$ cat config.mk
export PLATFORM = asap7
export DESIGN_NAME = ram_program_loader_flat
export DESIGN_NICKNAME = d
export VERILOG_FILES = /design/src/rtl/ram_program_loader_if.sv /design/src/rtl/ram_program_loader.sv /design/src/flat_wrapper.sv
export SDC_FILE = /design/constraint.sdc
export NUM_CORES = 1
export LEC_CHECK = 0
export BUFFER_PORTS_ARGS = -buffer_cell BUFx2_ASAP7_75t_R
export CORE_AREA = 1 1 10.3 10.5
export CORNER = TC
export CTS_BUF_LIST = BUFx16f_ASAP7_75t_R
export DETAILED_ROUTE_END_ITERATION = 7
export DIE_AREA = 0 0 11.3 11.5
export MAX_ROUTING_LAYER = M5
export PLACE_DENSITY = 0.69
export RECOVER_POWER = 100
export SLEW_MARGIN = 25
export SYNTH_ARGS = -nofsm -noshare
export SYNTH_HDL_FRONTEND = slang
export SYNTH_SLANG_ARGS = --single-unit
$ cat constraint.sdc
# times in ps, capacitances in fF
create_clock -name clk -period 470 [get_ports clk]
set_input_delay 23.5 -clock clk [delete_from_list [all_inputs] [get_ports clk]]
set_output_delay 23.5 -clock clk [all_outputs]
set_load 1 [all_outputs]
$ cat src/rtl/ram_program_loader_if.sv
// Loader-side bundle: incoming byte stream plus main-bus drive and RAM strobes.
// master = loader, slave = byte source / bus-and-RAM side.
interface ram_program_loader_if #(
    parameter int DATA_WIDTH = 8
);
    logic [DATA_WIDTH-1:0] rx_data;
    logic                  rx_valid;
    logic                  rx_ready;
    logic [DATA_WIDTH-1:0] bus_out;
    logic                  bus_oe;
    logic                  MI;
    logic                  RI;
    logic                  ram_clk;

    modport master (
        input  rx_data,
        input  rx_valid,
        output rx_ready,
        output bus_out,
        output bus_oe,
        output MI,
        output RI,
        output ram_clk
    );

    modport slave (
        output rx_data,
        output rx_valid,
        input  rx_ready,
        input  bus_out,
        input  bus_oe,
        input  MI,
        input  RI,
        input  ram_clk
    );
endinterface

$ cat src/rtl/ram_program_loader.sv
// Program-RAM loader: writes 2^ADDR_WIDTH streamed bytes to addresses 0..DEPTH-1 while the CPU is held.
// Latency: 6 clk per byte from acceptance back to WAIT_BYTE (address phase 3 clk, data phase 3 clk).
// Backpressure: rx_ready only in WAIT_BYTE; a byte offered during a write is dropped and flags overrun.
module ram_program_loader #(
    parameter int ADDR_WIDTH     = 4,
    parameter int DATA_WIDTH     = 8,
    parameter int TIMEOUT_CYCLES = 100_000_000
) (
    input  logic                  clk,
    input  logic                  rst_n,
    input  logic                  start,
    ram_program_loader_if.master  lif,
    output logic                  cpu_hold,
    output logic                  busy,
    output logic                  done,
    output logic                  err,
    output logic                  overrun,
    output logic [ADDR_WIDTH:0]   byte_count
);

    localparam int DEPTH = 1 << ADDR_WIDTH;
    localparam int TW    = (TIMEOUT_CYCLES > 1) ? $clog2(TIMEOUT_CYCLES) : 1;
    localparam logic [TW-1:0]         TIMER_LAST = TW'(TIMEOUT_CYCLES - 1);
    localparam logic [ADDR_WIDTH-1:0] ADDR_LAST  = ADDR_WIDTH'(DEPTH - 1);

    typedef enum logic [3:0] {
        S_IDLE,
        S_WAIT_BYTE,
        S_A_SETUP,
        S_A_PULSE,
        S_A_HOLD,
        S_D_SETUP,
        S_D_PULSE,
        S_D_HOLD,
        S_DONE,
        S_ERROR
    } state_t;

    state_t                  state;
    state_t                  state_nx;
    logic                    start_q;
    logic                    start_edge;
    logic                    can_start;
    logic [ADDR_WIDTH-1:0]   addr;
    logic [DATA_WIDTH-1:0]   data_q;
    logic [TW-1:0]           timer;

    assign start_edge = start & ~start_q;
    assign can_start  = (state == S_IDLE) || (state == S_DONE) || (state == S_ERROR);

    // State register
    always_ff @(posedge clk or negedge rst_n) begin
        if (!rst_n) begin
            state <= S_IDLE;
        end else begin
            state <= state_nx;
        end
    end

    // Next-state logic
    always_comb begin
        state_nx = state;
        case (state)
            S_IDLE, S_DONE, S_ERROR: begin
                if (start_edge) begin
                    state_nx = S_WAIT_BYTE;
                end
            end
            S_WAIT_BYTE: begin
                // An arriving byte wins over a timeout landing in the same cycle.
                if (lif.rx_valid) begin
                    state_nx = S_A_SETUP;
                end else if (timer == TIMER_LAST) begin
                    state_nx = S_ERROR;
                end
            end
            S_A_SETUP: state_nx = S_A_PULSE;
            S_A_PULSE: state_nx = S_A_HOLD;
            S_A_HOLD:  state_nx = S_D_SETUP;
            S_D_SETUP: state_nx = S_D_PULSE;
            S_D_PULSE: state_nx = S_D_HOLD;
            S_D_HOLD: begin
                if (addr == ADDR_LAST) begin
                    state_nx = S_DONE;
                end else begin
                    state_nx = S_WAIT_BYTE;
                end
            end
            default: state_nx = S_IDLE;
        endcase
    end

    // Outputs decode from state only, so the async reset drops every strobe at once.
    always_comb begin
        lif.rx_ready = 1'b0;
        lif.bus_out  = '0;
        lif.bus_oe   = 1'b0;
        lif.MI       = 1'b0;
        lif.RI       = 1'b0;
        lif.ram_clk  = 1'b0;
        busy         = 1'b0;
        cpu_hold     = 1'b0;
        done         = 1'b0;
        err          = 1'b0;
        case (state)
            S_WAIT_BYTE: begin
                lif.rx_ready = 1'b1;
                busy         = 1'b1;
                cpu_hold     = 1'b1;
            end
            S_A_SETUP, S_A_PULSE, S_A_HOLD: begin
                busy         = 1'b1;
                cpu_hold     = 1'b1;
                lif.bus_oe   = 1'b1;
                lif.bus_out  = DATA_WIDTH'(addr);
                lif.MI       = 1'b1;
                lif.ram_clk  = (state == S_A_PULSE);
            end
            S_D_SETUP, S_D_PULSE, S_D_HOLD: begin
                busy         = 1'b1;
                cpu_hold     = 1'b1;
                lif.bus_oe   = 1'b1;
                lif.bus_out  = data_q;
                lif.RI       = 1'b1;
                lif.ram_clk  = (state == S_D_PULSE);
            end
            S_DONE: begin
                done         = 1'b1;
            end
            S_ERROR: begin
                // Partial image must never run, so the CPU stays halted.
                err          = 1'b1;
                cpu_hold     = 1'b1;
            end
            default: begin
            end
        endcase
    end

    // Datapath: address, byte latch, timeout timer, counters and overrun flag
    always_ff @(posedge clk or negedge rst_n) begin
        if (!rst_n) begin
            start_q    <= 1'b0;
            addr       <= '0;
            data_q     <= '0;
            timer      <= '0;
            byte_count <= '0;
            overrun    <= 1'b0;
        end else begin
            start_q <= start;
            if (can_start && start_edge) begin
                addr       <= '0;
                timer      <= '0;
                byte_count <= '0;
                overrun    <= 1'b0;
            end else begin
                if (state == S_WAIT_BYTE && !lif.rx_valid) begin
                    timer <= timer + TW'(1);
                end else begin
                    timer <= '0;
                end
                if (state == S_WAIT_BYTE && lif.rx_valid) begin
                    data_q <= lif.rx_data;
                end
                if (state == S_D_HOLD) begin
                    byte_count <= byte_count + (ADDR_WIDTH + 1)'(1);
                    if (addr != ADDR_LAST) begin
                        addr <= addr + ADDR_WIDTH'(1);
                    end
                end
                if (busy && !lif.rx_ready && lif.rx_valid) begin
                    overrun <= 1'b1;
                end
            end
        end
    end

endmodule

$ cat src/flat_wrapper.sv
// flat-port wrapper written by rule: the top's interface ports become plain ports
module ram_program_loader_flat 
#(
    parameter int ADDR_WIDTH     = 4,
    parameter int DATA_WIDTH     = 8,
    parameter int TIMEOUT_CYCLES = 100_000_000
)
  (clk, rst_n, start, cpu_hold, busy, done, err, overrun, byte_count, lif_rx_data, lif_rx_valid, lif_rx_ready, lif_bus_out, lif_bus_oe, lif_MI, lif_RI, lif_ram_clk);
  ram_program_loader_if #(.DATA_WIDTH(DATA_WIDTH)) lif_i ();
  input  logic clk;
  input  logic rst_n;
  input  logic start;
  output logic cpu_hold;
  output logic busy;
  output logic done;
  output logic err;
  output logic overrun;
  output logic [ADDR_WIDTH:0] byte_count;
  input wire logic [$bits(lif_i.rx_data)-1:0] lif_rx_data;
  input wire logic [$bits(lif_i.rx_valid)-1:0] lif_rx_valid;
  output wire logic [$bits(lif_i.rx_ready)-1:0] lif_rx_ready;
  output wire logic [$bits(lif_i.bus_out)-1:0] lif_bus_out;
  output wire logic [$bits(lif_i.bus_oe)-1:0] lif_bus_oe;
  output wire logic [$bits(lif_i.MI)-1:0] lif_MI;
  output wire logic [$bits(lif_i.RI)-1:0] lif_RI;
  output wire logic [$bits(lif_i.ram_clk)-1:0] lif_ram_clk;
  assign lif_i.rx_data = lif_rx_data;
  assign lif_i.rx_valid = lif_rx_valid;
  assign lif_rx_ready = lif_i.rx_ready;
  assign lif_bus_out = lif_i.bus_out;
  assign lif_bus_oe = lif_i.bus_oe;
  assign lif_MI = lif_i.MI;
  assign lif_RI = lif_i.RI;
  assign lif_ram_clk = lif_i.ram_clk;
  ram_program_loader #(.ADDR_WIDTH(ADDR_WIDTH), .DATA_WIDTH(DATA_WIDTH), .TIMEOUT_CYCLES(TIMEOUT_CYCLES)) u_core (.clk(clk), .rst_n(rst_n), .start(start), .lif(lif_i), .cpu_hold(cpu_hold), .busy(busy), .done(done), .err(err), .overrun(overrun), .byte_count(byte_count));
endmodule
==> out/metrics.cfg, run 1 <==
[power]
power_density_nw_per_um2=9300
total_leakage_power_nw=31.0
power_mw=0.425
vdd_drop_max_uv=2670

[timing]
tightest_slew_ps=145
worst_slack_ps=130
fin_tns_setup_ps=0
slew_violations=0
hold_viol_final=0
fmax_mhz=2940
slew_headroom_pct=54.8
fin_skew_ps=2.79
rsz0062_at_grt=no
layout_min_cycle_time_ps=340
finalSetupViolCount=0
fin_crit_sh_pct=72.4

[placed_design]
dp_slack_ps=129
numPortBuffers=34
gp_congestion=0.554
post_dp_cell_area_um2=43.7
place_hpwl_um=445

[cts]
cts_htree_levels=2
clock_latency_ps=41
cts_tree=done
cts.clk_slew.worst_paths_ps=11
cts_setup_buffers=0
cts-root-buf=BUFx16f
cts.path.max_buffers=2
clock-sinks=50
cts_made_buffers=5

[die]
die_x_um=11.3
io_pins=35
rows=34
dieHeight_um=11.5
coreArea_um2=84.8
die-area_um2=130
start_util_pct=44.8

[worst_setup_path]
cp.required_ps=493
crit_fanout=10
cp.buffers_inverters=0
critical-path-top-delay-family=simple AND/OR/NAND/NOR gates
slowest_delay_ps=80
critPathCaptureType=register
worstPathArrival_ps=363
crit_path_top_delay_cell=OR5x1
path_cells=OR5x1 > OR5x1 > OR5x1 > NAND2x1 > AND3x2
critical_path_class=reg -> reg
startpoint_type=register
crit_top_cell=OR5x1

[route]
m3_length_um=305
avgViaCountPerCell=6.24
dr.pass1.iters=3
wl_m2_um=265
totalWireLength_um=635
wl_m4_um=48
ant_nets=0
drc=0
drtIter0Drc=80
via_count=2541
routedWlPerCell_um=1.56

[yosys]
synth.distinct_cells=26
synth-seq-cells=50
synth_top_area_share_pct=50.0
synth_area_leaders=DFFASRHQNx1 (50%), NAND2x1 (8.8%), AND3x1 (7.6%)
synth_most_common_cell=DFFASRHQNx1
synthCells=256
ys_async_sr_fraction_pct=100
yosysWarnings=1
synth_top_flop_cell=DFFASRHQNx1
synth_top_area_cell=DFFASRHQNx1
synth_common_cells=DFFASRHQNx1 (50), NAND2x1 (38), AND3x1 (33), OR3x1 (21), INVx1 (16)
yosysSeqAreaShare_pct=50.0
syn-mean-instance-area_um2=0.148
syn_area_um2=37.9

[cells_and_area]
fin_area_um2=45.7
final_nets=350
area_delta_synth_final_pct=20.5
fillers=461
drive_gt1_share_pct=26.3
n_antenna_cell=0

[run_status]
status=completed

[global_routing]
grt_max_degree=51
grt_pass1_vias=2328
grt-ovfl-total=0
grt_pass1_wl_mm=1.07
grt_usage_pct=8.14

[run]
drv_cap=0

[worst_hold_path]
hold_path_class=in -> async

## final timing paths
kind,start,end,slack (ps),cells after the start
min in group clk,start,u_core.start_q$_DFF_PN0_,5,2
setup reg to reg,u_core.timer[0]$_DFF_PN0_,u_core.timer[20]$_DFF_PN0_,130,5
max in group asynchronous,rst_n,u_core.byte_count[1]$_DFFE_PN0P_,380,3
hold reg to reg,u_core.timer[23]$_DFF_PN0_,u_core.timer[23]$_DFF_PN0_,58,1
hold / removal,rst_n,u_core.timer[23]$_DFF_PN0_,3,2
setup / recovery,u_core.timer[0]$_DFF_PN0_,u_core.timer[20]$_DFF_PN0_,130,5
## metrics by stage
stage | instances | util [%] | hold slack (ps)
floorplan | 305 | - | 2.34
global placement | 395 | 51.5 | 33.6
detailed placement | 395 | 51.5 | 33.5
CTS | 404 | 53.7 | 5.42
global route | 407 | 53.9 | 3.88
finish | 407 | 53.9 | 2.93
## final cells by class
class                   instances  area [um^2]  area share, %
flip-flops and latches         50         19.0           41.5
multi-input cells             177         17.4           37.9
repair buffers                 38         2.77           6.06
tie cells                      50         2.19           4.78
well taps                      68         1.98           4.34
clock buffers                   5         1.60           3.51
inverters                      16        0.700           1.53
clock inverters                 3        0.175          0.383
## what timing repair did
action,in CTS,in global routing
hold buffers,1,1
gates resized for setup,0,0
hold endpoints to repair,1,12
## state kept, by name, summed over array words and instances (netlist names)
| register | flops |
|---|---|
| u_core.addr | 4 |
| u_core.state | 4 |
| u_core.data_q | 8 |
| u_core.byte_count | 5 |
| u_core.start_q | 1 |
| u_core.timer | 27 |
| u_core.overrun | 1 |
## logic make-up after synthesis
group | count (synthesis) | share of synthesized area, %
flops | 50 | 50.0
compound gates | 33 | 9.92
other cells | 1 | 0.115
simple gates | 136 | 32.4
buf+inv | 28 | 4.19
xor+xnor | 8 | 3.38
## metal layers
metal / GRT usage, % / vias to the layer above / part of all wire, %
M6: - / 0 / 0
M7: - / - / 0
M2: 15.8 / 1412 / 42
M1: - / 986 / -
M5: 1.65 / 0 / 2.4
M3: 11.6 / 122 / 48
M4: 1.80 / 21 / 7.6
## worst reg2reg max path, stage by stage, from the launching register on
cell	delay, ps
DFFASRHQNx1	74
OR5x1	80
OR5x1	70
OR5x1	57
NAND2x1	14
AND3x2	29
## layout by cell type, fill, tap and decap left out, types with 8 or more instances in the layout
cell type    instances
OA21x2              12
AND2x2              11
INVx1               16
DFFASRHQNx1         50
OAI21x1              8
OR3x1               21
OR2x2               10
NAND2x1             38
TIEHIx1             50
OR4x1                8
BUFx2               38
AND3x1              33
## report_power, final
part	switching [mW]	total (mW)	internal, mW
combinational	0.0775	0.159	0.0811
sequential	0.0289	0.145	0.116
clock	0.0469	0.122	0.0751
Power figures use the tool's default switching activity.
==> run 2, diff against run 1 <==
--- a/config.mk
+++ b/config.mk
@@ -5,12 +5,13 @@
 export SDC_FILE = /design/constraint.sdc
 export NUM_CORES = 1
 export LEC_CHECK = 0
+export ABC_AREA = 1
 export BUFFER_PORTS_ARGS = -buffer_cell BUFx2_ASAP7_75t_R
-export CORE_AREA = 1 1 10.3 10.5
+export CORE_AREA = 1 1 11 11.2
 export CORNER = TC
 export CTS_BUF_LIST = BUFx16f_ASAP7_75t_R
 export DETAILED_ROUTE_END_ITERATION = 7
-export DIE_AREA = 0 0 11.3 11.5
+export DIE_AREA = 0 0 12 12.2
 export MAX_ROUTING_LAYER = M5
 export PLACE_DENSITY = 0.69
 export RECOVER_POWER = 100
==> constraint.sdc (replaced) <==
# times in ps, capacitances in fF
create_clock -name clk -period 330 [get_ports clk]
set_input_delay 16.5 -clock clk [delete_from_list [all_inputs] [get_ports clk]]
set_output_delay 16.5 -clock clk [all_outputs]
set_load 1 [all_outputs]
==> run 2 against run 1 <==
Against the previous run:
- wire length increased by 18%
- sequential power rose by 28%
- final cell count rose by 21%
- core utilization shrank 1.5 points
- critical endpoint is now u_core.byte_count[3]$_DFFE_PN0P_
- highest routed layer unchanged
==> out/metrics.cfg, run 2 <==
[die]
dieHeight_um=12.2  ; +6.1%
die-area_um2=146  ; +13%
die_x_um=12  ; +6.2%
start_util_pct=44.4  ; -0.39 points
coreArea_um2=99.3  ; +17%
io_pins=35  ; unchanged
rows=37  ; +8.8%

[yosys]
synth_area_leaders=DFFASRHQNx1 (43%), NAND2x1 (8.5%), NOR2x1 (7.2%)
synth_common_cells=DFFASRHQNx1 (50), INVx1 (43), NAND2x1 (43), NOR2x1 (36), AND3x1 (31)
yosysSeqAreaShare_pct=43.0  ; -6.9 points
synth_most_common_cell=DFFASRHQNx1
synth_top_area_share_pct=43.0  ; -6.9 points
syn_area_um2=44.0  ; +16%
ys_async_sr_fraction_pct=100  ; unchanged
syn-mean-instance-area_um2=0.134  ; -9.4%
synth_top_flop_cell=DFFASRHQNx1
synth.distinct_cells=30  ; +15%
synth-seq-cells=50  ; unchanged
synth_top_area_cell=DFFASRHQNx1
synthCells=328  ; +28%
yosysWarnings=1  ; unchanged

[worst_setup_path]
rr_startpoint=u_core.state[0]$_DFFE_PN0P_
critical_path_class=reg -> reg
crit_top_cell=INVx1
crit_path_start=u_core.state[0]$_DFFE_PN0P_
crit_path_top_delay_cell=DFFASRHQNx1
crit-reg2reg-capture=u_core.byte_count[3]$_DFFE_PN0P_
crit_fanout=9  ; -1
worstPathArrival_ps=321  ; -42 ps
r2r_slack_ps=31  ; -99 ps
slowest_delay_ps=81  ; about the same
cp.required_ps=352  ; -140 ps
reg2regPathDepth=7  ; +2
endpoint=u_core.byte_count[3]$_DFFE_PN0P_
critPathCaptureType=register
path_cells=INVx1 > AO21x1 > INVx2 > NAND2x1 > INVx1 > AOI21x1 > OA21x2
startpoint_type=register

[global_routing]
grt_pass1_vias=2922  ; +26%
grt_usage_pct=8.59  ; +0.44 points
grt_pass1_wl_mm=1.28  ; +20%
grt-ovfl-total=0  ; unchanged
grt_max_degree=51  ; unchanged

[cells_and_area]
top_register=u_core.timer
area_delta_synth_final_pct=18.3
drive_gt1_share_pct=23.9  ; -2.4 points
largest_reg_flops=27  ; unchanged
most-common-layout-cells=DFFASRHQNx1 (50), TIEHIx1 (50), NAND2x1 (48)
fillers=555  ; +20%
top_regs=u_core.timer (27), u_core.data_q (8), u_core.byte_count (5)
final_nets=432  ; +23%
seqCellArea_um2=19.0  ; unchanged
multiInputGateArea_um2=21.7  ; +25%
n_antenna_cell=0  ; unchanged

[power]
vdd_drop_max_uv=4500  ; +69%
power_density_nw_per_um2=11300  ; +21%
total_leakage_power_nw=35.1  ; +13%
power_mw=0.588  ; +38%

[cts]
cts-root-buf=BUFx16f
clock_latency_ps=41  ; about the same
cts_htree_levels=2  ; unchanged
cts_resized=0  ; unchanged
cts_setup_buffers=0  ; unchanged
clock-sinks=50  ; unchanged
cts_tree=done
cts.clk_slew.worst_paths_ps=11  ; about the same
cts.path.max_buffers=2  ; unchanged
cts_made_buffers=5  ; unchanged

[timing]
rsz0062_at_grt=no
fin_tns_setup_ps=0  ; unchanged
finalSetupViolCount=0  ; unchanged
slew_headroom_pct=67.4  ; +13 points
fin_skew_ps=2.76  ; -0.0269 ps
tightest_slew_ps=104  ; -40.1 ps
hold_viol_final=0  ; unchanged
fmax_mhz=3350  ; +14%
layout_min_cycle_time_ps=299  ; -41.3 ps
fin_crit_sh_pct=90.6  ; +18 points
slew_violations=0  ; unchanged

[worst_hold_path]
hold_path_class=in -> async

[route]
via_count=2892  ; +14%
drtIter0Drc=57  ; -29%
routedWlPerCell_um=1.52  ; -2.5%
totalWireLength_um=750  ; +18%
dr.pass1.iters=3  ; unchanged
avgViaCountPerCell=5.87  ; -6.0%
ant_nets=0  ; unchanged
drc=0  ; unchanged

[run_status]
status=completed

[placed_design]
gp_congestion=0.580  ; +4.8%
numPortBuffers=34  ; unchanged
place_hpwl_um=570  ; +28%

[run]
drv_cap=0  ; unchanged

-- run 2: changes by cell type in the layout (fill, tap and decap cells not counted), sizes merged, moves of 9 or more --
cell   previous run  this run
AO21              2        18
INV              19        52
AND2             11        20
NAND2            38        52
NOR2              6        42
OR3              21         2
AOI21             4        14
-- run 2: worst max-delay path, delay by kind of cell (launching register included) --
kind | cells | cell delay [ps]
AOI/OAI and AO/OA | 3 | 83
buffers and inverters | 3 | 78
DFF | 1 | 81
and+or+nand+nor | 1 | 37
-- run 2: metrics by stage --
step | worst slack [ps] | hold slack, ps | utilization (%) | std cells | instance area, um^2
2_1_floorplan | 80.9 | -4.66 | - | 377 | 46.2
3_3_place_gp | 59.7 | 24.8 | 50.8 | 481 | 50.4
3_5_place_dp | 51.3 | 25.0 | 50.8 | 481 | 50.4
4_1_cts | 44.6 | 7.72 | 52.6 | 489 | 52.2
5_1_grt | 19.3 | 7.02 | 52.5 | 493 | 52.1
6_report | 31.1 | 5.46 | 52.5 | 493 | 52.1
-- run 2: power by group --
| group | switching [mW] | internal [mW] | leakage [nW] |
|---|---|---|---|
| sequential | 0.0247 | 0.160 | 7.40 |
| combinational | 0.133 | 0.0990 | 25.1 |
| clock | 0.0649 | 0.106 | 2.61 |
| total | 0.223 | 0.365 | 35.1 |
-- run 2: metal layers --
| layer | wire, um | vias to the layer above | track usage [%] |
|---|---|---|---|
| M1 | - | 1171 | - |
| M2 | 293 | 1584 | 14.4 |
| M3 | 378 | 118 | 13.7 |
| M4 | 59 | 19 | 2.11 |
| M5 | 18 | 0 | 1.85 |
| M6 | 0 | 0 | - |
| M7 | 0 | - | - |
-- run 2: cells by family after synthesis --
logic type      share of synthesized area [%]
compound gates                           15.4
xor+xnor                                0.364
buf+inv                                  6.85
flops                                    43.0
other cells                            0.0993
simple gates                             34.2
-- run 2: worst min path at each step --
stage	start	end	slack, ps	depth (start not counted)
CTS	lif_rx_data[2]	u_core.data_q[2]$_DFFE_PN0P_	8	3
global route	rst_n	u_core.timer[22]$_DFF_PN0_	7	3
detailed placement	start	u_core.start_q$_DFF_PN0_	25	1
finish	rst_n	u_core.timer[22]$_DFF_PN0_	5	3
global placement	start	u_core.start_q$_DFF_PN0_	25	1
floorplan	rst_n	u_core.addr[0]$_DFFE_PN0P_	-5	0
-- run 2: final cells by class --
type                    instances  share of cell area [%]
inverters                      51                    4.59
clock buffers                   5                    3.08
flip-flops and latches         50                    36.4
multi-input cells             220                    41.6
clock inverters                 1                   0.112
repair buffers                 42                    5.88
well taps                      74                    4.14
tie cells                      50                    4.20
-- run 2: repair_timing --
action | in CTS | in global routing
hold endpoints to repair | 1 | 5
hold buffers | 2 | 2
endpoints found under the setup margin | 0 | 0
==> run 3, diff against run 2 <==
--- a/config.mk
+++ b/config.mk
@@ -7,13 +7,15 @@
 export LEC_CHECK = 0
 export ABC_AREA = 1
 export BUFFER_PORTS_ARGS = -buffer_cell BUFx2_ASAP7_75t_R
+export CELL_PAD_IN_SITES_DETAIL_PLACEMENT = 0
+export CELL_PAD_IN_SITES_GLOBAL_PLACEMENT = 1
 export CORE_AREA = 1 1 11 11.2
 export CORNER = TC
 export CTS_BUF_LIST = BUFx16f_ASAP7_75t_R
 export DETAILED_ROUTE_END_ITERATION = 7
 export DIE_AREA = 0 0 12 12.2
 export MAX_ROUTING_LAYER = M5
-export PLACE_DENSITY = 0.69
+export PLACE_DENSITY = 0.81
 export RECOVER_POWER = 100
 export SLEW_MARGIN = 25
 export SYNTH_ARGS = -nofsm -noshare
==> run 3 against run 2 <==
Against the previous run:
- global-route usage barely moved
- core utilization rose by 0.10 points
- highest routed layer unchanged
- sequential share of layout area fell by 0.071 points
- clock power barely moved
- critical path type unchanged
==> out/metrics.cfg, run 3 (synthesized netlist as in run 2, its figures left out) <==
[run_status]
status=completed

[worst_setup_path]
cp.required_ps=352  ; about the same
worstPathArrival_ps=320  ; about the same
cp.buffers_inverters=2  ; -1
reg2regPathDepth=7  ; unchanged
startpoint_type=register
crit_fanout=8  ; -1
critical-path-top-delay-family=simple AND/OR/NAND/NOR gates
critPathCaptureType=register
r2r_slack_ps=32  ; about the same
slowest_delay_ps=70  ; -11 ps
path_cells=NOR2x1 > INVx2 > NOR2x1 > NAND2x1 > INVx3 > NAND2x1 > AND3x2
crit_path_top_delay_cell=DFFASRHQNx1
rr_startpoint=u_core.timer[0]$_DFF_PN0_
crit-reg2reg-capture=u_core.timer[10]$_DFF_PN0_
critical_path_class=reg -> reg

[power]
power_density_nw_per_um2=11300  ; +0.19%
vdd_drop_max_uv=3780  ; -16%
total_leakage_power_nw=35.2  ; +0.22%

[global_routing]
grt_pass1_wl_mm=1.27  ; -0.94%
grt_usage_pct=8.55  ; -0.040 points
grt-ovfl-total=0  ; unchanged
grt_pass1_vias=2837  ; -2.9%
grt_max_degree=51  ; unchanged

[run]
drv_cap=0  ; unchanged

[cells_and_area]
area_delta_synth_final_pct=18.5
top_regs=u_core.timer (27), u_core.data_q (8), u_core.byte_count (5)
final_nets=432  ; unchanged
drive_gt1_share_pct=24.0  ; +0.12 points
most-common-layout-cells=DFFASRHQNx1 (50), TIEHIx1 (50), NAND2x1 (48)
top_register=u_core.timer
largest_reg_flops=27  ; unchanged
fin_area_um2=52.2  ; +0.20%
n_antenna_cell=0  ; unchanged

[timing]
fmax_mhz=3350  ; +0.30%
hold_viol_final=0  ; unchanged
slew_headroom_pct=67.6  ; +0.26 points
tightest_slew_ps=104  ; -0.844 ps
fin_crit_sh_pct=90.3  ; -0.27 points
fin_tns_setup_ps=0  ; unchanged
fin_skew_ps=2.63  ; -0.131 ps
slew_violations=0  ; unchanged
layout_min_cycle_time_ps=298  ; -0.885 ps
finalSetupViolCount=0  ; unchanged
rsz0062_at_grt=no

[route]
drtIter0Drc=37  ; -35%
via_count=2904  ; +0.41%
dr.pass1.iters=2  ; -1
drc=0  ; unchanged
totalWireLength_um=757  ; +0.93%
routedWlPerCell_um=1.53  ; +0.53%
ant_nets=0  ; unchanged
avgViaCountPerCell=5.87  ; about the same

[placed_design]
place_hpwl_um=567  ; -0.60%
numPortBuffers=34  ; unchanged
post_dp_cell_area_um2=50.4  ; unchanged
gp_congestion=0.576  ; -0.74%

[die]
dieHeight_um=12.2  ; unchanged
die_x_um=12  ; unchanged
io_pins=35  ; unchanged
die-area_um2=146  ; unchanged
rows=37  ; unchanged
coreArea_um2=99.3  ; unchanged
start_util_pct=44.4  ; unchanged

[cts]
cts_tree=done
cts_htree_levels=2  ; unchanged
cts-root-buf=BUFx16f
clock-sinks=50  ; unchanged
cts.path.max_buffers=2  ; unchanged
cts_made_buffers=5  ; unchanged
cts.clk_slew.worst_paths_ps=12  ; about the same
clock_latency_ps=41  ; about the same

[worst_hold_path]
hold_path_class=in -> reg
min_path_cells=3
min-delay-start=lif_rx_data[4]
holdPathEnd=u_core.data_q[4]$_DFFE_PN0P_

## run 3: cell count changes in the layout (fill, tap and decap cells not counted), sizes merged
cell and change:
INV +2
## run 3: routing by layer
layer	wire length [um]	track usage, %
M2	308	14.4
M3	382	13.9
M4	49	2.03
M5	17	1.57
M6	0	-
M7	0	-
## run 3: tightest hold or removal path: cells and delay by family
family | cells | cell delay (ps)
buffers and inverters | 1 | 15
AO/OA/AOI/OAI | 1 | 17
AND/OR/NAND/NOR | 1 | 15
## run 3: area by class of cell
class,count,area [um^2]
clock buffers,5,1.60
fillers,555,47.1
tie cells,50,2.19
multi-input cells,220,21.7
repair buffers,42,3.06
flip-flops and latches,50,19.0
clock inverters,3,0.160
inverters,51,2.39
well taps,74,2.16
## run 3: how the worst max path moves through the flow
stage	slack, ps	start	endpoint	cells after the start
2_1_floorplan	81	u_core.state[2]$_DFFE_PN0P_	u_core.byte_count[4]$_DFFE_PN0P_	7
3_3_place_gp	58	u_core.state[2]$_DFFE_PN0P_	u_core.byte_count[4]$_DFFE_PN0P_	7
3_5_place_dp	55	u_core.state[3]$_DFFE_PN0P_	u_core.byte_count[2]$_DFFE_PN0P_	8
4_1_cts	47	u_core.state[2]$_DFFE_PN0P_	lif_bus_out[0]	5
5_1_grt	20	u_core.timer[0]$_DFF_PN0_	u_core.timer[10]$_DFF_PN0_	7
6_report	32	u_core.timer[0]$_DFF_PN0_	u_core.timer[10]$_DFF_PN0_	7
## run 3: through the flow
step | setup WS, ps | total power [mW] | hold slack, ps | cells | util [%]
after floorplan | 80.9 | 0.378 | -4.66 | 377 | -
after global placement | 58.0 | 0.424 | 24.5 | 481 | 50.8
after detailed placement | 54.6 | 0.425 | 24.5 | 481 | 50.8
after CTS | 47.4 | 0.601 | 8.67 | 491 | 52.7
after global routing | 19.9 | 0.616 | 8.33 | 495 | 52.6
final | 31.9 | 0.590 | 8.75 | 495 | 52.6
## run 3: timing repair
action,4_1_cts,5_1_grt
setup buffers,0,0
endpoints found under the hold margin,1,9
resized for setup,0,0
hold buffers,2,2
## run 3: power breakdown
group          switching [mW]  leakage, nW  internal, mW  total (mW)
logic                   0.133         25.1        0.0989       0.232
registers              0.0244         7.40         0.160       0.185
clock network          0.0665         2.69         0.107       0.173
